$ cat src/rtl/motoro3_pkg.sv
// Shared types and index helpers for the multiphase step generator.
//   state_e      : run-state encoding (idle / run / stopping)
//   phase_offset : electrical offset of phase j, in steps
//   wrap_inc/dec : +1 / -1 modulo the number of steps per electrical cycle
package motoro3_pkg;

   typedef enum logic [1:0] {
      StIdle     = 2'd0,
      StRun      = 2'd1,
      StStopping = 2'd2
   } state_e;

   function automatic int unsigned phase_offset(input int unsigned j,
                                                input int unsigned nstep,
                                                input int unsigned nphase);
      return j * (nstep / nphase);
   endfunction

   function automatic int unsigned wrap_inc(input int unsigned v, input int unsigned nstep);
      return (v + 32'd1 >= nstep) ? 32'd0 : v + 32'd1;
   endfunction

   function automatic int unsigned wrap_dec(input int unsigned v, input int unsigned nstep);
      return (v == 32'd0) ? nstep - 32'd1 : v - 32'd1;
   endfunction

endpackage

$ cat src/rtl/motoro3_multiphase_stepgen_if.sv
// Command/status bundle of the multiphase step generator.
//   master : drives m3start, m3freq, m3dir; observes the step outputs
//   slave  : the generator itself
//   m3step packs one STEPW-wide index per phase, phase 0 in the LSBs.
interface motoro3_multiphase_stepgen_if #(
   parameter int unsigned NPHASE = 3,
   parameter int unsigned STEPW  = 4,
   parameter int unsigned FREQW  = 10,
   parameter int unsigned CNTW   = 25
);
   logic                    m3start;
   logic [FREQW-1:0]        m3freq;
   logic                    m3dir;
   logic [NPHASE*STEPW-1:0] m3step;
   logic                    m3stepStb;
   logic [CNTW-1:0]         m3cnt;
   logic                    m3run;
   logic [FREQW-1:0]        m3curFreq;

   modport master (
      output m3start, m3freq, m3dir,
      input  m3step, m3stepStb, m3cnt, m3run, m3curFreq
   );

   modport slave (
      input  m3start, m3freq, m3dir,
      output m3step, m3stepStb, m3cnt, m3run, m3curFreq
   );
endinterface

$ cat src/rtl/motoro3_ramp_unit.sv
// Linear frequency slewer with a RAMP_DIV-clock tick prescaler.
//   clk, nRst : clock, async active-low reset
//   target    : frequency to slew toward
//   enable    : 0 forces cur_freq and the prescaler to 0
//   load      : start of a run; cur_freq <- min(RAMP_INC, target), prescaler cleared
//   cur_freq  : current ramped frequency
// RAMP_INC = 0 disables ramping: cur_freq follows target every clock.
module motoro3_ramp_unit #(
   parameter int unsigned FREQW    = 10,
   parameter int unsigned RAMP_INC = 8,
   parameter int unsigned RAMP_DIV = 1000
) (
   input  logic             clk,
   input  logic             nRst,
   input  logic [FREQW-1:0] target,
   input  logic             enable,
   input  logic             load,
   output logic [FREQW-1:0] cur_freq
);

   localparam int unsigned DivW = (RAMP_DIV > 1) ? $clog2(RAMP_DIV) : 1;
   localparam logic [FREQW:0] IncW = (FREQW + 1)'(RAMP_INC);

   if (RAMP_DIV < 1) begin : g_div_chk
      $error("RAMP_DIV must be at least 1");
   end
   if (RAMP_INC >= (1 << FREQW)) begin : g_inc_chk
      $error("RAMP_INC must fit in FREQW bits");
   end

   logic [DivW-1:0]  presc_q;
   logic             tick;
   logic [FREQW:0]   up_sum;
   logic [FREQW:0]   dn_diff;
   logic [FREQW-1:0] slew;
   logic [FREQW-1:0] load_val;

   assign tick = (presc_q == DivW'(RAMP_DIV - 1));

   // One increment toward target, clamped so it lands exactly and never wraps.
   always_comb begin
      up_sum  = {1'b0, cur_freq} + IncW;
      dn_diff = {1'b0, cur_freq} - IncW;
      slew    = cur_freq;
      if (target > cur_freq) begin
         slew = (up_sum > {1'b0, target}) ? target : up_sum[FREQW-1:0];
      end else if (target < cur_freq) begin
         slew = (dn_diff[FREQW] || (dn_diff[FREQW-1:0] < target)) ? target
                                                                  : dn_diff[FREQW-1:0];
      end
      load_val = ((RAMP_INC == 0) || ({1'b0, target} < IncW)) ? target : IncW[FREQW-1:0];
   end

   always_ff @(posedge clk or negedge nRst) begin
      if (!nRst) begin
         cur_freq <= '0;
         presc_q  <= '0;
      end else if (load) begin
         cur_freq <= load_val;
         presc_q  <= '0;
      end else if (!enable) begin
         cur_freq <= '0;
         presc_q  <= '0;
      end else if (RAMP_INC == 0) begin
         cur_freq <= target;
      end else if (tick) begin
         cur_freq <= slew;
         presc_q  <= '0;
      end else begin
         presc_q <= presc_q + DivW'(1);
      end
   end

endmodule

$ cat src/rtl/motoro3_multiphase_stepgen.sv
// N-phase step-sequence generator with ramped phase-accumulator rate.
//   clk, nRst : 10 MHz system clock, async active-low reset
//   bus       : slave side of motoro3_multiphase_stepgen_if
//               m3start/m3freq/m3dir in; m3step, m3stepStb, m3cnt, m3run, m3curFreq out
// A step happens when acc + curFreq carries out of ACCW bits; the base index then
// moves +/-1 mod NSTEP and every phase index is base plus a fixed offset.
module motoro3_multiphase_stepgen
   import motoro3_pkg::*;
#(
   parameter int unsigned NPHASE   = 3,
   parameter int unsigned NSTEP    = 12,
   parameter int unsigned STEPW    = 4,
   parameter int unsigned FREQW    = 10,
   parameter int unsigned ACCW     = 16,
   parameter int unsigned CNTW     = 25,
   parameter int unsigned RAMP_INC = 8,
   parameter int unsigned RAMP_DIV = 1000
) (
   input logic                         clk,
   input logic                         nRst,
   motoro3_multiphase_stepgen_if.slave bus
);

   if (FREQW > ACCW) begin : g_freqw_chk
      $error("FREQW must not exceed ACCW");
   end
   if ((NPHASE < 1) || (NPHASE > 8) || ((NSTEP % NPHASE) != 0)) begin : g_phase_chk
      $error("NPHASE must be 1..8 and divide NSTEP");
   end
   if (NSTEP > (1 << STEPW)) begin : g_step_chk
      $error("NSTEP must fit in STEPW bits");
   end

   state_e                  state_q;
   logic [ACCW-1:0]         acc_q;
   logic [STEPW-1:0]        base_q;
   logic [NPHASE*STEPW-1:0] step_q;
   logic                    stb_q;
   logic [CNTW-1:0]         cnt_q;
   logic                    run_q;

   logic [FREQW-1:0]        cur_freq;
   logic [FREQW-1:0]        ramp_target;
   logic                    ramp_en;
   logic                    ramp_load;
   logic [ACCW:0]           acc_sum;
   logic                    carry;
   logic [STEPW-1:0]        base_next;
   logic [NPHASE*STEPW-1:0] step_next;

   // Target follows the next state: dropping m3start ramps toward 0 from that edge on.
   assign ramp_target = bus.m3start ? bus.m3freq : '0;
   assign ramp_en     = (state_q != StIdle);
   assign ramp_load   = (state_q == StIdle) && bus.m3start;

   motoro3_ramp_unit #(
      .FREQW    (FREQW),
      .RAMP_INC (RAMP_INC),
      .RAMP_DIV (RAMP_DIV)
   ) u_ramp (
      .clk      (clk),
      .nRst     (nRst),
      .target   (ramp_target),
      .enable   (ramp_en),
      .load     (ramp_load),
      .cur_freq (cur_freq)
   );

   // The add uses the registered (pre-tick) curFreq, so a coincident ramp tick
   // only affects the following clock.
   assign acc_sum = {1'b0, acc_q} + {{(ACCW + 1 - FREQW){1'b0}}, cur_freq};
   assign carry   = acc_sum[ACCW] && (state_q != StIdle);

   assign base_next = bus.m3dir ? STEPW'(wrap_inc(32'(base_q), NSTEP))
                                : STEPW'(wrap_dec(32'(base_q), NSTEP));

   always_comb begin
      step_next = '0;
      for (int unsigned j = 0; j < NPHASE; j++) begin
         step_next[j*STEPW +: STEPW] =
            STEPW'((32'(base_next) + phase_offset(j, NSTEP, NPHASE)) % NSTEP);
      end
   end

   always_ff @(posedge clk or negedge nRst) begin
      if (!nRst) begin
         state_q <= StIdle;
         acc_q   <= '0;
         base_q  <= '0;
         step_q  <= '0;
         stb_q   <= 1'b0;
         cnt_q   <= '0;
         run_q   <= 1'b0;
      end else begin
         stb_q <= 1'b0;
         unique case (state_q)
            StIdle: begin
               acc_q <= '0;
               if (bus.m3start) begin
                  state_q <= StRun;
                  cnt_q   <= '0;
                  run_q   <= 1'b1;
               end
            end
            StRun, StStopping: begin
               acc_q <= acc_sum[ACCW-1:0];
               if (carry) begin
                  base_q <= base_next;
                  step_q <= step_next;
                  stb_q  <= 1'b1;
                  cnt_q  <= cnt_q + CNTW'(1);
               end
               if (bus.m3start) begin
                  state_q <= StRun;
               end else if ((state_q == StStopping) && (cur_freq == '0)) begin
                  state_q <= StIdle;
                  acc_q   <= '0;
                  run_q   <= 1'b0;
               end else begin
                  state_q <= StStopping;
               end
            end
            default: begin
               state_q <= StIdle;
               run_q   <= 1'b0;
            end
         endcase
      end
   end

   assign bus.m3step    = step_q;
   assign bus.m3stepStb = stb_q;
   assign bus.m3cnt     = cnt_q;
   assign bus.m3run     = run_q;
   assign bus.m3curFreq = cur_freq;

endmodule

$ cat src/flat_wrapper.sv
// flat-port wrapper written by rule: the top's interface ports become plain ports
module motoro3_multiphase_stepgen_flat import motoro3_pkg::*;
#(
   parameter int unsigned NPHASE   = 3,
   parameter int unsigned NSTEP    = 12,
   parameter int unsigned STEPW    = 4,
   parameter int unsigned FREQW    = 10,
   parameter int unsigned ACCW     = 16,
   parameter int unsigned CNTW     = 25,
   parameter int unsigned RAMP_INC = 8,
   parameter int unsigned RAMP_DIV = 1000
)
  (clk, nRst, bus_m3start, bus_m3freq, bus_m3dir, bus_m3step, bus_m3stepStb, bus_m3cnt, bus_m3run, bus_m3curFreq);
  motoro3_multiphase_stepgen_if #(.NPHASE(NPHASE), .STEPW(STEPW), .FREQW(FREQW), .CNTW(CNTW)) bus_i ();
  input logic clk;
  input logic nRst;
  input wire logic [$bits(bus_i.m3start)-1:0] bus_m3start;
  input wire logic [$bits(bus_i.m3freq)-1:0] bus_m3freq;
  input wire logic [$bits(bus_i.m3dir)-1:0] bus_m3dir;
  output wire logic [$bits(bus_i.m3step)-1:0] bus_m3step;
  output wire logic [$bits(bus_i.m3stepStb)-1:0] bus_m3stepStb;
  output wire logic [$bits(bus_i.m3cnt)-1:0] bus_m3cnt;
  output wire logic [$bits(bus_i.m3run)-1:0] bus_m3run;
  output wire logic [$bits(bus_i.m3curFreq)-1:0] bus_m3curFreq;
  assign bus_i.m3start = bus_m3start;
  assign bus_i.m3freq = bus_m3freq;
  assign bus_i.m3dir = bus_m3dir;
  assign bus_m3step = bus_i.m3step;
  assign bus_m3stepStb = bus_i.m3stepStb;
  assign bus_m3cnt = bus_i.m3cnt;
  assign bus_m3run = bus_i.m3run;
  assign bus_m3curFreq = bus_i.m3curFreq;
  motoro3_multiphase_stepgen #(.NPHASE(NPHASE), .NSTEP(NSTEP), .STEPW(STEPW), .FREQW(FREQW), .ACCW(ACCW), .CNTW(CNTW), .RAMP_INC(RAMP_INC), .RAMP_DIV(RAMP_DIV)) u_core (.clk(clk), .nRst(nRst), .bus(bus_i));
endmodule
$ cat config.mk
export PLATFORM = asap7
export DESIGN_NAME = motoro3_multiphase_stepgen_flat
export DESIGN_NICKNAME = d
export VERILOG_FILES = /design/src/rtl/motoro3_pkg.sv /design/src/rtl/motoro3_multiphase_stepgen_if.sv /design/src/rtl/motoro3_ramp_unit.sv /design/src/rtl/motoro3_multiphase_stepgen.sv /design/src/flat_wrapper.sv
export SDC_FILE = /design/constraint.sdc
export NUM_CORES = 1
export LEC_CHECK = 0
export ABC_AREA = 1
export BUFFER_PORTS_ARGS = -buffer_cell BUFx2_ASAP7_75t_R
export CAP_MARGIN = 20
export CORE_MARGIN = 1
export CORE_UTILIZATION = 60
export CORNER = TC
export CTS_CLUSTER_DIAMETER = 25
export DETAILED_ROUTE_END_ITERATION = 8
export PLACE_DENSITY = 0.81
export SLEW_MARGIN = 20
export SYNTH_ARGS = -nofsm -noshare
export SYNTH_HDL_FRONTEND = slang
export SYNTH_HIERARCHICAL = 1
export SYNTH_MINIMUM_KEEP_SIZE = 0
export SYNTH_SLANG_ARGS = --single-unit
$ cat constraint.sdc
# times in ps, capacitances in fF
create_clock -name clk -period 480 [get_ports clk]
set_input_delay 24 -clock clk [delete_from_list [all_inputs] [get_ports clk]]
set_output_delay 24 -clock clk [all_outputs]
set_load 5 [all_outputs]
==> reports/metrics.json, run 1 <==
{
  "arrival_time_at_the_worst_endpoint_ps": 471,
  "globalRoutem3Util_pct": 21.4,
  "cts.repair_timing.setup_buffer_count": 0,
  "synth-async-reset-ratio_pct": 100,
  "count_of_antenna_violating_nets_left_after_detailed_routing": 0,
  "route.detailed.wl_per_inst_microns": 1.74,
  "postSynthCellCount": 879,
  "final_layout_size_suffix_gt1_share_pct": 22.8,
  "ys.flop_type": "DFFASRHQNx1",
  "detailroute.via_count": 7483,
  "postSynthRegisterBits": 72,
  "powerDensity_nw_per_um2": 4460,
  "cts_sinks": 72,
  "max_slew_headroom_at_the_worst_pin_pct": 42.2,
  "cts_htree_levels": 3,
  "postSynthAreaPerCell_sq_um": 0.121,
  "yosys_warnings": 34,
  "hold_buffers": 3,
  "final_max_slew_viol_count": 0,
  "maxCapViolCount": 0,
  "area_growth_pct": 9.02,
  "die_area_sq_um": 234,
  "mostFrequentLayoutCell": "INVx1",
  "start_util_pct": 61.9,
  "min_path_type": "in -> async",
  "leakagePower_uw": 0.0901,
  "drt_first_iter_violations": 128,
  "gr-total-overflow": 0,
  "worstPathRequired_ps": 527,
  "finalWeightedCongestion": 0.568,
  "finalSetupViolations": 0,
  "dr.pass1.iters": 3,
  "final_period_minus_worst_setup_slack_ps": 425,
  "grt_pass1_wl_microns": 3170,
  "critical_path.max_fanout": 12,
  "io_buffer_count": 62,
  "launching_instance_or_port_of_the_critical_path": "u_core/u_ramp/cur_freq[6]",
  "cts_resized": 0,
  "cts_tree": "built",
  "viasPerCell": 6.82,
  "failed_checks": "hold timing",
  "worst_setup_hold_path_clk_slew_ps": 27,
  "max_slew.worst_pin.slew_ps": 185,
  "finalClockSkew_ps": 5.14,
  "detailed_route_drc_error_count": 0,
  "most-common-layout-cells": "INVx1 (130), NAND2x1 (113), NOR2x1 (107), OAI21x1 (104)",
  "i_o_pins": 63,
  "fin_tns_setup_ps": 0,
  "fin_cells": 1097,
  "final.hold.worst_slack_ps": -2.64,
  "result_of_the_run": "finished, violations left",
  "clkLatencyLatePin_ps": 66,
  "postRouteWirelength_microns": 1900,
  "core_area_sq_um": 171,
  "floorplan.die.width_microns": 15.3,
  "cp-start-kind": "flip-flop",
  "netlist_area_sq_um": 106,
  "detailed_place_hpwl_microns": 1510,
  "cts-buffers-inserted": 9,
  "cp-end-kind": "flip-flop",
  "worst_reg2reg_startpoint": "u_core/u_ramp/cur_freq[6]",
  "worst-setup-path-type": "reg -> reg",
  "post_synth_num_cell_types": 43,
  "grt-busiest-layer": "M2",
  "post_place_cells": 1078,
  "final_nets": 1011,
  "yosysTopAreaCellShare_pct": 25.7,
  "grt_setup_unrepaired": "no",
  "cts_root_buf": "BUFx4",
  "num_rows": 48,
  "hold_violations": 4,
  "final_area_sq_um": 116,
  "synthDominantAreaCellType": "DFFASRHQNx1",
  "clockBufferDepth": 2,
  "synth_top_cells_by_area": "DFFASRHQNx1 (26%), OAI21x1 (11%), NAND2x1 (9.3%), NOR2x1 (8.8%), AOI21x1 (6.5%)",
  "grt_max_degree": 38,
  "place_area_sq_um": 114,
  "antenna_cells": 0,
  "post-route-period-util_pct": 88.5,
  "vdd_drop_max_uv": 1660,
  "grt.m2_usage_pct": 24.1,
  "synth-seq-area-share_pct": 25.7,
  "grt_pass1_vias": 6858,
  "gr-usage-m4_pct": 2.67,
  "fmax_mhz": 2360,
  "grt.total_usage_pct": 10.4,
  "die_h_microns": 15.3
}
## synth_stat cells (4+ instances only)
library cell    n
OAI21x1       104
NOR2x1        107
AND4x1          4
BUFx4f          4
AND3x1         18
INVx1         130
XNOR2x2         7
NAND2x1       113
OR2x2           7
XOR2x2         20
NAND3x1        35
OAI22x1         8
AOI21x1        59
OA21x2         17
AO21x1         14
NOR2x2          9
OR3x1           9
NAND2x2        17
BUFx2          23
DFFASRHQNx1    72
NOR3x1         11
INVx2          10
AND2x2         38
BUFx6f          9
## worst paths after layout
kind / endpoint / slack (ps) / cells past startpoint
max: u_core/u_ramp/cur_freq[1] / 55 / 12
min: u_core/bus.m3cnt[8] / -3 / 2
max reg2reg: u_core/u_ramp/cur_freq[1] / 55 / 12
min reg2reg: u_core/bus.m3step[10] / 56 / 1
max in group asynchronous: u_core/acc_q[10] / 361 / 3
min in group clk: u_core/base_q[2] / 5 / 5
## registers in the layout, summed over array words and instances (netlist names)
| signal | count |
|---|---|
| u_core/bus.m3cnt | 25 |
| u_core/acc_q | 16 |
| u_core/u_ramp/cur_freq | 10 |
| u_core/u_ramp/presc_q | 10 |
| u_core/base_q | 4 |
| u_core/bus.m3step | 3 |
| u_core/state_q | 2 |
| u_core/bus.m3run | 1 |
| u_core/bus.m3stepStb | 1 |
## layer usage
metal  wire, microns  up-vias  share of wire (%)
M7                 0        -                  0
M6                 0        0                  0
M5                42        0                2.2
M4               187       46                9.8
M3               978      396                 51
M2               696     4109                 37
M1                 -     2932                  -
## stage by stage
step / utilization, % / worst slack [ps] / hold WS, ps / power [uW]
floorplan: - / 95.9 / 2.84 / 364
global placement: 66.3 / 65.4 / 56.5 / 390
detailed placement: 66.3 / 60.6 / 57.5 / 391
CTS: 67.4 / 59.4 / 0.266 / 517
global route: 67.4 / 36.9 / 2.01 / 535
finish: 67.4 / 55.4 / -2.64 / 516
## worst max-delay path, cell delays in order (launching register included)
cell and delay (ps):
DFFASRHQNx1 87, INVx1 62, AOI21x1 30, NOR2x1 30, NAND2x1 15, AOI21x1 17, AND2x2 23, NAND2x1 15
NAND2x2 40, OAI21x1 37, INVx3 22, OAI21x1 14, OAI21x1 11
## layout make-up
type / count / area [sq um]
well taps: 96 / 2.80
clock buffers: 11 / 1.30
flip-flops and latches: 72 / 27.3
clock inverters: 5 / 0.467
fillers: 984 / 55.8
tie cells: 72 / 3.15
multi-input cells: 619 / 67.9
repair buffers: 77 / 6.02
inverters: 145 / 6.68
## cell families after synthesis
family,Yosys count,share of synthesized area (%)
flops,72,25.7
xor+xnor,30,4.58
other cells,2,0.0825
buf+inv,186,10.1
compound gates,211,23.1
simple gates,375,35.9
fa+ha+maj,3,0.440
## report_power, final
part	switching, uW	leakage (uW)	internal (uW)
clock	72.1	0.00218	55.1
sequential	12.4	0.0107	122
combinational	170	0.0772	84.2
Power figures use the tool's default switching activity.
==> run 2, diff against run 1 <==
--- a/config.mk
+++ b/config.mk
@@ -5,7 +5,6 @@
 export SDC_FILE = /design/constraint.sdc
 export NUM_CORES = 1
 export LEC_CHECK = 0
-export ABC_AREA = 1
 export BUFFER_PORTS_ARGS = -buffer_cell BUFx2_ASAP7_75t_R
 export CAP_MARGIN = 20
 export CORE_MARGIN = 1
@@ -13,7 +12,7 @@
 export CORNER = TC
 export CTS_CLUSTER_DIAMETER = 25
 export DETAILED_ROUTE_END_ITERATION = 8
-export PLACE_DENSITY = 0.81
+export PLACE_DENSITY = 0.82
 export SLEW_MARGIN = 20
 export SYNTH_ARGS = -nofsm -noshare
 export SYNTH_HDL_FRONTEND = slang
==> reports/metrics.json, run 2 <==
{
  "result_of_the_run": "complete, no violations",
  "area_growth_pct": 11.5,
  "synth-seq-area-share": {"value": 30.6, "unit": "%", "change": "+4.9 points"},
  "io_buffer_count": {"value": 62, "change": "unchanged"},
  "detailroute.via_count": {"value": 7068, "change": "-5.5%"},
  "max_slew.worst_pin.slew": {"value": 152, "unit": "ps", "change": "-32.8 ps"},
  "final_period_minus_worst_setup_slack": {"value": 446, "unit": "ps", "change": "+21.5 ps"},
  "synth_top_cells_by_area": "DFFASRHQNx1 (31%), AO21x1 (5.3%), INVx1 (4.4%), AND2x2 (4.2%), AND3x1 (4.2%)",
  "synth_most_common_cell": "INVx1",
  "min_path_type": "in -> reg",
  "gr-usage-m4": {"value": 3.14, "unit": "%", "change": "+0.47 points"},
  "critPathSlowestCell": "OR5x2",
  "fmax": {"value": 2240, "unit": "MHz", "change": "-4.8%"},
  "worstPathRequired": {"value": 528, "unit": "ps", "change": "about the same"},
  "floorplan.die.width": {"value": 14.2, "unit": "microns", "change": "-7.3%"},
  "count_of_antenna_violating_nets_left_after_detailed_routing": {"value": 0, "change": "unchanged"},
  "postRouteWirelength": {"value": 1870, "unit": "microns", "change": "-1.8%"},
  "yosys_warnings": {"value": 34, "change": "unchanged"},
  "clockBufferDepth": {"value": 2, "change": "unchanged"},
  "cts_root_buf": "BUFx4",
  "grt_pass1_wl": {"value": 3010, "unit": "microns", "change": "-5.3%"},
  "grt_setup_unrepaired": "no",
  "num_rows": {"value": 44, "change": "-8.3%"},
  "powerDensity": {"value": 4460, "unit": "nW/um^2", "change": "about the same"},
  "yosysTopAreaCellShare": {"value": 30.6, "unit": "%", "change": "+4.9 points"},
  "most-common-layout-cells": "INVx1 (89), DFFASRHQNx1 (72), TIEHIx1 (72), BUFx2 (66), AO21x1 (54)",
  "start_util": {"value": 61.7, "unit": "%", "change": "-0.16 points"},
  "route.detailed.wl_per_inst": {"value": 2.04, "unit": "microns", "change": "+18%"},
  "finalClockSkew": {"value": 5.00, "unit": "ps", "change": "-0.137 ps"},
  "crit_path_max_incr_delay": {"value": 75, "unit": "ps", "change": "-12 ps"},
  "post-route-period-util": {"value": 92.9, "unit": "%", "change": "+4.5 points"},
  "detailed_place_hpwl": {"value": 1420, "unit": "microns", "change": "-6.0%"},
  "finalWeightedCongestion": {"value": 0.569, "change": "+0.19%"},
  "cts_sinks": {"value": 72, "change": "unchanged"},
  "mostFrequentLayoutCell": "INVx1",
  "place_worst_setup_slack": {"value": 44.8, "unit": "ps", "change": "-15.8 ps"},
  "viasPerCell": {"value": 7.73, "change": "+13%"},
  "ys.flop_type": "DFFASRHQNx1",
  "largest_register_ff_count": {"value": 25, "change": "unchanged"},
  "worst-setup-path-type": "reg -> reg",
  "finalSetupViolations": {"value": 0, "change": "unchanged"},
  "synth_common_cells": "INVx1 (89), DFFASRHQNx1 (72), AO21x1 (54), AND2x2 (43), AND3x1 (43)",
  "post_synth_num_cell_types": {"value": 48, "change": "+12%"},
  "synthDominantAreaCellType": "DFFASRHQNx1",
  "worst_setup_hold_path_clk_slew": {"value": 22, "unit": "ps", "change": "-5 ps"},
  "grt.total_usage": {"value": 11.5, "unit": "%", "change": "+1.1 points"},
  "die_area": {"value": 201, "unit": "sq um", "change": "-14%"},
  "grt_max_degree": {"value": 40, "change": "+5.3%"},
  "grt_pass1_vias": {"value": 6495, "change": "-5.3%"},
  "final_nets": {"value": 836, "change": "-17%"},
  "vdd_drop_max": {"value": 2140, "unit": "uV", "change": "+29%"},
  "die_h": {"value": 14.2, "unit": "microns", "change": "-7.3%"},
  "critical_path.max_fanout": {"value": 19, "change": "+7"},
  "grt.m2_usage": {"value": 26.1, "unit": "%", "change": "+2.1 points"},
  "core_area": {"value": 144, "unit": "sq um", "change": "-16%"},
  "timing.critical_path.cells": "BUFx3 -> OR5x2 -> OA211x2 -> AO21x1 -> NAND3x1 -> OA21x2 -> NOR2x2 -> NAND2x1 -> OA222x2 -> AO22x2",
  "cts_resized": {"value": 0, "change": "unchanged"},
  "n_fill_cell": {"value": 762, "change": "-23%"},
  "critical_path.top_delay_family": "compound AO/OA/AOI/OAI gates",
  "cp-start-kind": "flip-flop",
  "leakagePower": {"value": 0.0812, "unit": "uW", "change": "-9.9%"},
  "synth-async-reset-ratio": {"value": 100, "unit": "%", "change": "unchanged"},
  "setup_slack": {"value": 33.9, "unit": "ps", "change": "-21.5 ps"},
  "cts-buffers-inserted": {"value": 9, "change": "unchanged"},
  "grt-busiest-layer": "M2",
  "clkLatencyLatePin": {"value": 65, "unit": "ps", "change": "about the same"},
  "postSynthCellCount": {"value": 701, "change": "-20%"},
  "dr.pass1.iters": {"value": 4, "change": "+1"},
  "netlist_area": {"value": 89.1, "unit": "sq um", "change": "-16%"},
  "postSynthRegisterBits": {"value": 72, "change": "unchanged"},
  "crit_buf_inv": {"value": 1, "change": "-1"},
  "maxCapViolCount": {"value": 0, "change": "unchanged"},
  "arrival_time_at_the_worst_endpoint": {"value": 494, "unit": "ps", "change": "+23 ps"},
  "hold_violations": {"value": 0, "change": "-4"},
  "antenna_cells": {"value": 0, "change": "unchanged"},
  "postSynthAreaPerCell": {"value": 0.127, "unit": "sq um", "change": "+5.3%"},
  "final_max_slew_viol_count": {"value": 0, "change": "unchanged"},
  "max_slew_headroom_at_the_worst_pin": {"value": 52.5, "unit": "%", "change": "+10 points"},
  "fin_tns_setup": {"value": 0, "unit": "ps", "change": "unchanged"},
  "cts.repair_timing.setup_buffer_count": {"value": 0, "change": "unchanged"},
  "final_layout_size_suffix_gt1_share": {"value": 33.9, "unit": "%", "change": "+11 points"},
  "globalRoutem3Util": {"value": 24.2, "unit": "%", "change": "+2.9 points"},
  "cts_tree": "built",
  "i_o_pins": {"value": 63, "change": "unchanged"},
  "cp-end-kind": "flip-flop",
  "gr-total-overflow": {"value": 0, "change": "unchanged"},
  "drt_first_iter_violations": {"value": 154, "change": "+20%"},
  "cts_htree_levels": {"value": 3, "change": "unchanged"},
  "detailed_route_drc_error_count": {"value": 0, "change": "unchanged"}
}
## run 2: changes by cell type after synthesis, moves of 25 or more
cell,change
NAND2x1,-86
OR3x1,+28
NOR2x1,-80
INVx1,-41
AOI21x1,-52
OAI21x1,-84
NAND3x1,-30
AO21x1,+40
AND3x1,+25
## run 2: stage by stage
step                power [uW]  area (sq um)  hold slack, ps  util [%]  instances
global placement           307          97.1            53.8      67.3        894
finish                     443          99.3            3.64      68.8        914
CTS                        441          99.3            1.16      68.8        913
detailed placement         311          97.1            54.3      67.3        894
global route               457          99.3           0.763      68.8        914
floorplan                  292          92.1            2.84         -        771
## run 2: path summary, 6_finish.rpt
kind | start | end | slack (ps) | cells past startpoint
min in group asynchronous | nRst | u_core/acc_q[2] | 14 | 3
worst min register to register | u_core/bus.m3step[6] | u_core/bus.m3step[6] | 57 | 1
max in group asynchronous | nRst | u_core/bus.m3cnt[13] | 344 | 4
worst min-delay path | bus_m3start | u_core/state_q[0] | 4 | 2
worst max register to register | u_core/u_ramp/cur_freq[3] | u_core/u_ramp/cur_freq[8] | 34 | 10
worst max-delay path | u_core/u_ramp/cur_freq[3] | u_core/u_ramp/cur_freq[8] | 34 | 10
## run 2: repair_timing
item / 4_1_cts / 5_1_grt
setup endpoints to repair: 0 / 0
endpoints found under the hold margin: 33 / 1
hold buffers: 3 / 1
## run 2: layer usage
| layer | share of wire, % | routed length (microns) |
|---|---|---|
| M7 | 0 | 0 |
| M6 | 0 | 0 |
| M5 | 2.4 | 44 |
| M4 | 9.6 | 180 |
| M3 | 52 | 976 |
| M2 | 36 | 668 |
## run 2: cell families after synthesis
group | count (synthesis) | share of synthesized area, %
XOR/XNOR | 38 | 6.89
AO/OA/AOI/OAI | 185 | 24.2
buffers and inverters | 132 | 8.33
flip-flops | 72 | 30.6
AND/OR/NAND/NOR | 259 | 27.8
adder cells (fa/ha/maj) | 13 | 2.00
other | 2 | 0.0982
## run 2: layout make-up
| type | instances | area, sq um | share of cell area (%) |
|---|---|---|---|
| clock buffer | 13 | 1.68 | 1.69 |
| multi-input combinational | 495 | 54.3 | 54.6 |
| tie | 72 | 3.15 | 3.17 |
| clock inverter | 3 | 0.248 | 0.250 |
| timing repair buffer | 81 | 6.18 | 6.22 |
| sequential | 72 | 27.3 | 27.5 |
| inverter | 90 | 3.95 | 3.98 |
| tap | 88 | 2.57 | 2.58 |
## run 2: power by group
part	total [uW]	internal (uW)	switching, uW
clock	133	67.6	65.4
sequential	119	113	6.88
combinational	191	81.1	110
total	443	261	182
==> run 3, diff against run 2 <==
--- a/config.mk
+++ b/config.mk
@@ -7,8 +7,10 @@
 export LEC_CHECK = 0
 export BUFFER_PORTS_ARGS = -buffer_cell BUFx2_ASAP7_75t_R
 export CAP_MARGIN = 20
+export CELL_PAD_IN_SITES_DETAIL_PLACEMENT = 0
+export CELL_PAD_IN_SITES_GLOBAL_PLACEMENT = 1
 export CORE_MARGIN = 1
-export CORE_UTILIZATION = 60
+export CORE_UTILIZATION = 48
 export CORNER = TC
 export CTS_CLUSTER_DIAMETER = 25
 export DETAILED_ROUTE_END_ITERATION = 8
==> reports/metrics.json, run 3 (synthesis results as in run 2) <==
{
  "grt_setup_unrepaired": "no",
  "finalWeightedCongestion": {"value": 0.566, "change": "-0.60%"},
  "powerDensity": {"value": 4500, "unit": "nW/um^2", "change": "+0.75%"},
  "drt_first_iter_violations": {"value": 179, "change": "+16%"},
  "critical_path.max_fanout": {"value": 26, "change": "+7"},
  "floorplan.die.width": {"value": 15.6, "unit": "microns", "change": "+10%"},
  "io_buffer_count": {"value": 62, "change": "unchanged"},
  "gr-usage-m4": {"value": 2.29, "unit": "%", "change": "-0.86 points"},
  "fin_tns_setup": {"value": 0, "unit": "ps", "change": "unchanged"},
  "i_o_pins": {"value": 63, "change": "unchanged"},
  "cp-end-kind": "flip-flop",
  "clockBufferDepth": {"value": 2, "change": "unchanged"},
  "count_of_antenna_violating_nets_left_after_detailed_routing": {"value": 0, "change": "unchanged"},
  "cts_sinks": {"value": 72, "change": "unchanged"},
  "cts_htree_levels": {"value": 3, "change": "unchanged"},
  "grt-busiest-layer": "M2",
  "internal_power": {"value": 262, "unit": "uW", "change": "+0.33%"},
  "max_slew_headroom_at_the_worst_pin": {"value": 33.2, "unit": "%", "change": "-19 points"},
  "cts_root_buf": "BUFx4",
  "setup_slack": {"value": 26.4, "unit": "ps", "change": "-7.53 ps"},
  "switching_share": {"value": 41.2, "unit": "%", "change": "+0.14 points"},
  "worst_setup_hold_path_clk_slew": {"value": 24, "unit": "ps", "change": "+2 ps"},
  "core_area": {"value": 183, "unit": "sq um", "change": "+27%"},
  "grt.m2_usage": {"value": 21.0, "unit": "%", "change": "-5.1 points"},
  "area_growth_pct": 11.3,
  "cts-buffers-inserted": {"value": 9, "change": "unchanged"},
  "grt_pass1_wl": {"value": 3030, "unit": "microns", "change": "+0.83%"},
  "finalSetupViolations": {"value": 0, "change": "unchanged"},
  "num_rows": {"value": 50, "change": "+14%"},
  "grt.total_usage": {"value": 9.46, "unit": "%", "change": "-2.1 points"},
  "most-common-layout-cells": "INVx1 (88), DFFASRHQNx1 (72), TIEHIx1 (72), BUFx2 (62), AO21x1 (54)",
  "detailroute.via_count": {"value": 6888, "change": "-2.5%"},
  "detailed_route_drc_error_count": {"value": 0, "change": "unchanged"},
  "postRouteWirelength": {"value": 1900, "unit": "microns", "change": "+1.4%"},
  "fmax": {"value": 2200, "unit": "MHz", "change": "-1.7%"},
  "clkLatencyLatePin": {"value": 65, "unit": "ps", "change": "about the same"},
  "hold_violations": {"value": 18, "change": "+18"},
  "start_util": {"value": 48.7, "unit": "%", "change": "-13 points"},
  "post-route-period-util": {"value": 94.5, "unit": "%", "change": "+1.6 points"},
  "p_comb_share": {"value": 42.4, "unit": "%", "change": "-0.6 points"},
  "min_path_type": "in -> async",
  "hold_buffers": {"value": 0, "change": "-3"},
  "final_nets": {"value": 829, "change": "-0.84%"},
  "dr.pass1.iters": {"value": 4, "change": "unchanged"},
  "max_slew.worst_pin.slew": {"value": 214, "unit": "ps", "change": "+61.6 ps"},
  "seq_power_share": {"value": 27.3, "unit": "%", "change": "+0.3 points"},
  "failed_checks": "hold timing",
  "final_period_minus_worst_setup_slack": {"value": 454, "unit": "ps", "change": "+7.53 ps"},
  "cp-start-kind": "flip-flop",
  "route.detailed.wl_per_inst": {"value": 2.06, "unit": "microns", "change": "+0.89%"},
  "fin_cells": {"value": 919, "change": "+0.55%"},
  "detailed_place_hpwl": {"value": 1420, "unit": "microns", "change": "about the same"},
  "place_worst_setup_slack": {"value": 22.1, "unit": "ps", "change": "-22.8 ps"},
  "leakagePower": {"value": 0.0803, "unit": "uW", "change": "-1.2%"},
  "largest_register_ff_count": {"value": 25, "change": "unchanged"},
  "maxCapViolCount": {"value": 0, "change": "unchanged"},
  "viasPerCell": {"value": 7.50, "change": "-3.1%"},
  "antenna_cells": {"value": 0, "change": "unchanged"},
  "die_area": {"value": 244, "unit": "sq um", "change": "+21%"},
  "worstPathRequired": {"value": 524, "unit": "ps", "change": "-4 ps"},
  "mostFrequentLayoutCell": "INVx1",
  "worst-setup-path-type": "reg -> reg",
  "final_layout_size_suffix_gt1_share": {"value": 33.5, "unit": "%", "change": "-0.44 points"},
  "gr-total-overflow": {"value": 0, "change": "unchanged"},
  "final.hold.worst_slack": {"value": -3.42, "unit": "ps", "change": "-7.06 ps"},
  "cts_tree": "built",
  "arrival_time_at_the_worst_endpoint": {"value": 497, "unit": "ps", "change": "+3 ps"},
  "power.share.clock": {"value": 30.3, "unit": "%", "change": "+0.3 points"},
  "globalRoutem3Util": {"value": 20.5, "unit": "%", "change": "-3.7 points"},
  "final_max_slew_viol_count": {"value": 0, "change": "unchanged"},
  "result_of_the_run": "finished, violations left",
  "grt_pass1_vias": {"value": 6349, "change": "-2.2%"},
  "vdd_drop_max": {"value": 1410, "unit": "uV", "change": "-34%"},
  "grt_max_degree": {"value": 48, "change": "+20%"},
  "finalClockSkew": {"value": 4.67, "unit": "ps", "change": "-0.330 ps"},
  "post_place_cells": {"value": 903, "change": "+1.0%"},
  "die_h": {"value": 15.6, "unit": "microns", "change": "+10%"},
  "power.switching": {"value": 183, "unit": "uW", "change": "+0.89%"}
}
run 3: per-layer routing:
metal | part of all wire, % | wire, microns | vias up
M1 | - | - | 2608
M2 | 37 | 710 | 3878
M3 | 53 | 1000 | 346
M4 | 7.0 | 132 | 56
M5 | 2.5 | 48 | 0
M6 | 0 | 0 | 0
M7 | 0 | 0 | -
run 3: worst max-delay path, cell delays in order (launching register included):
cell         delay [ps]
DFFASRHQNx1          97
INVx1                26
BUFx3                33
AO22x1               34
AO32x1               34
AOI21x1              21
NOR3x1               36
OA21x2               69
OA211x2              65
OAI22x1              15
run 3: power groups by stage:
stage | Combinational, uW | Clock (uW) | Sequential (uW)
final | 189 | 135 | 121
after global placement | 186 | 0 | 125
after global routing | 197 | 141 | 122
after CTS | 188 | 136 | 121
after floorplan | 170 | 0 | 122
after detailed placement | 188 | 0 | 125
run 3: metrics by stage:
stage	utilization, %	power [uW]	instance area (sq um)	hold slack, ps
global route	54.2	460	99.1	0.608
CTS	54.2	445	99.1	0.337
detailed placement	53.1	312	97.2	58.0
global placement	53.1	311	97.2	57.0
finish	54.2	446	99.1	-3.42
floorplan	-	292	92.1	2.84
run 3: what timing repair did:
item | 4_1_cts | 5_1_grt
gates resized for setup | 0 | 1
setup buffers | 0 | 0
setup endpoints to repair | 0 | 3
run 3: path summary, 6_finish.rpt:
| check | startpoint | end | slack [ps] | depth (start not counted) |
|---|---|---|---|---|
| worst max-delay path | u_core/u_ramp/cur_freq[7] | u_core/base_q[3] | 26 | 9 |
| worst min-delay path | nRst | u_core/bus.m3step[10] | -3 | 1 |
| worst max register to register | u_core/u_ramp/cur_freq[7] | u_core/base_q[3] | 26 | 9 |
| worst min register to register | u_core/bus.m3step[6] | u_core/bus.m3step[6] | 56 | 1 |
| max in group asynchronous | nRst | u_core/u_ramp/cur_freq[4] | 346 | 2 |
| min in group clk | bus_m3start | u_core/state_q[0] | 3 | 2 |
run 3: layout make-up:
class	count	area (sq um)
Clock buffer	13	1.68
Clock inverter	3	0.248
Fill cell	1006	83.8
Inverter	90	3.97
Multi-Input combinational cell	495	54.3
Sequential cell	72	27.3
Tap cell	100	2.92
Tie cell	72	3.15
Timing Repair Buffer	74	5.63
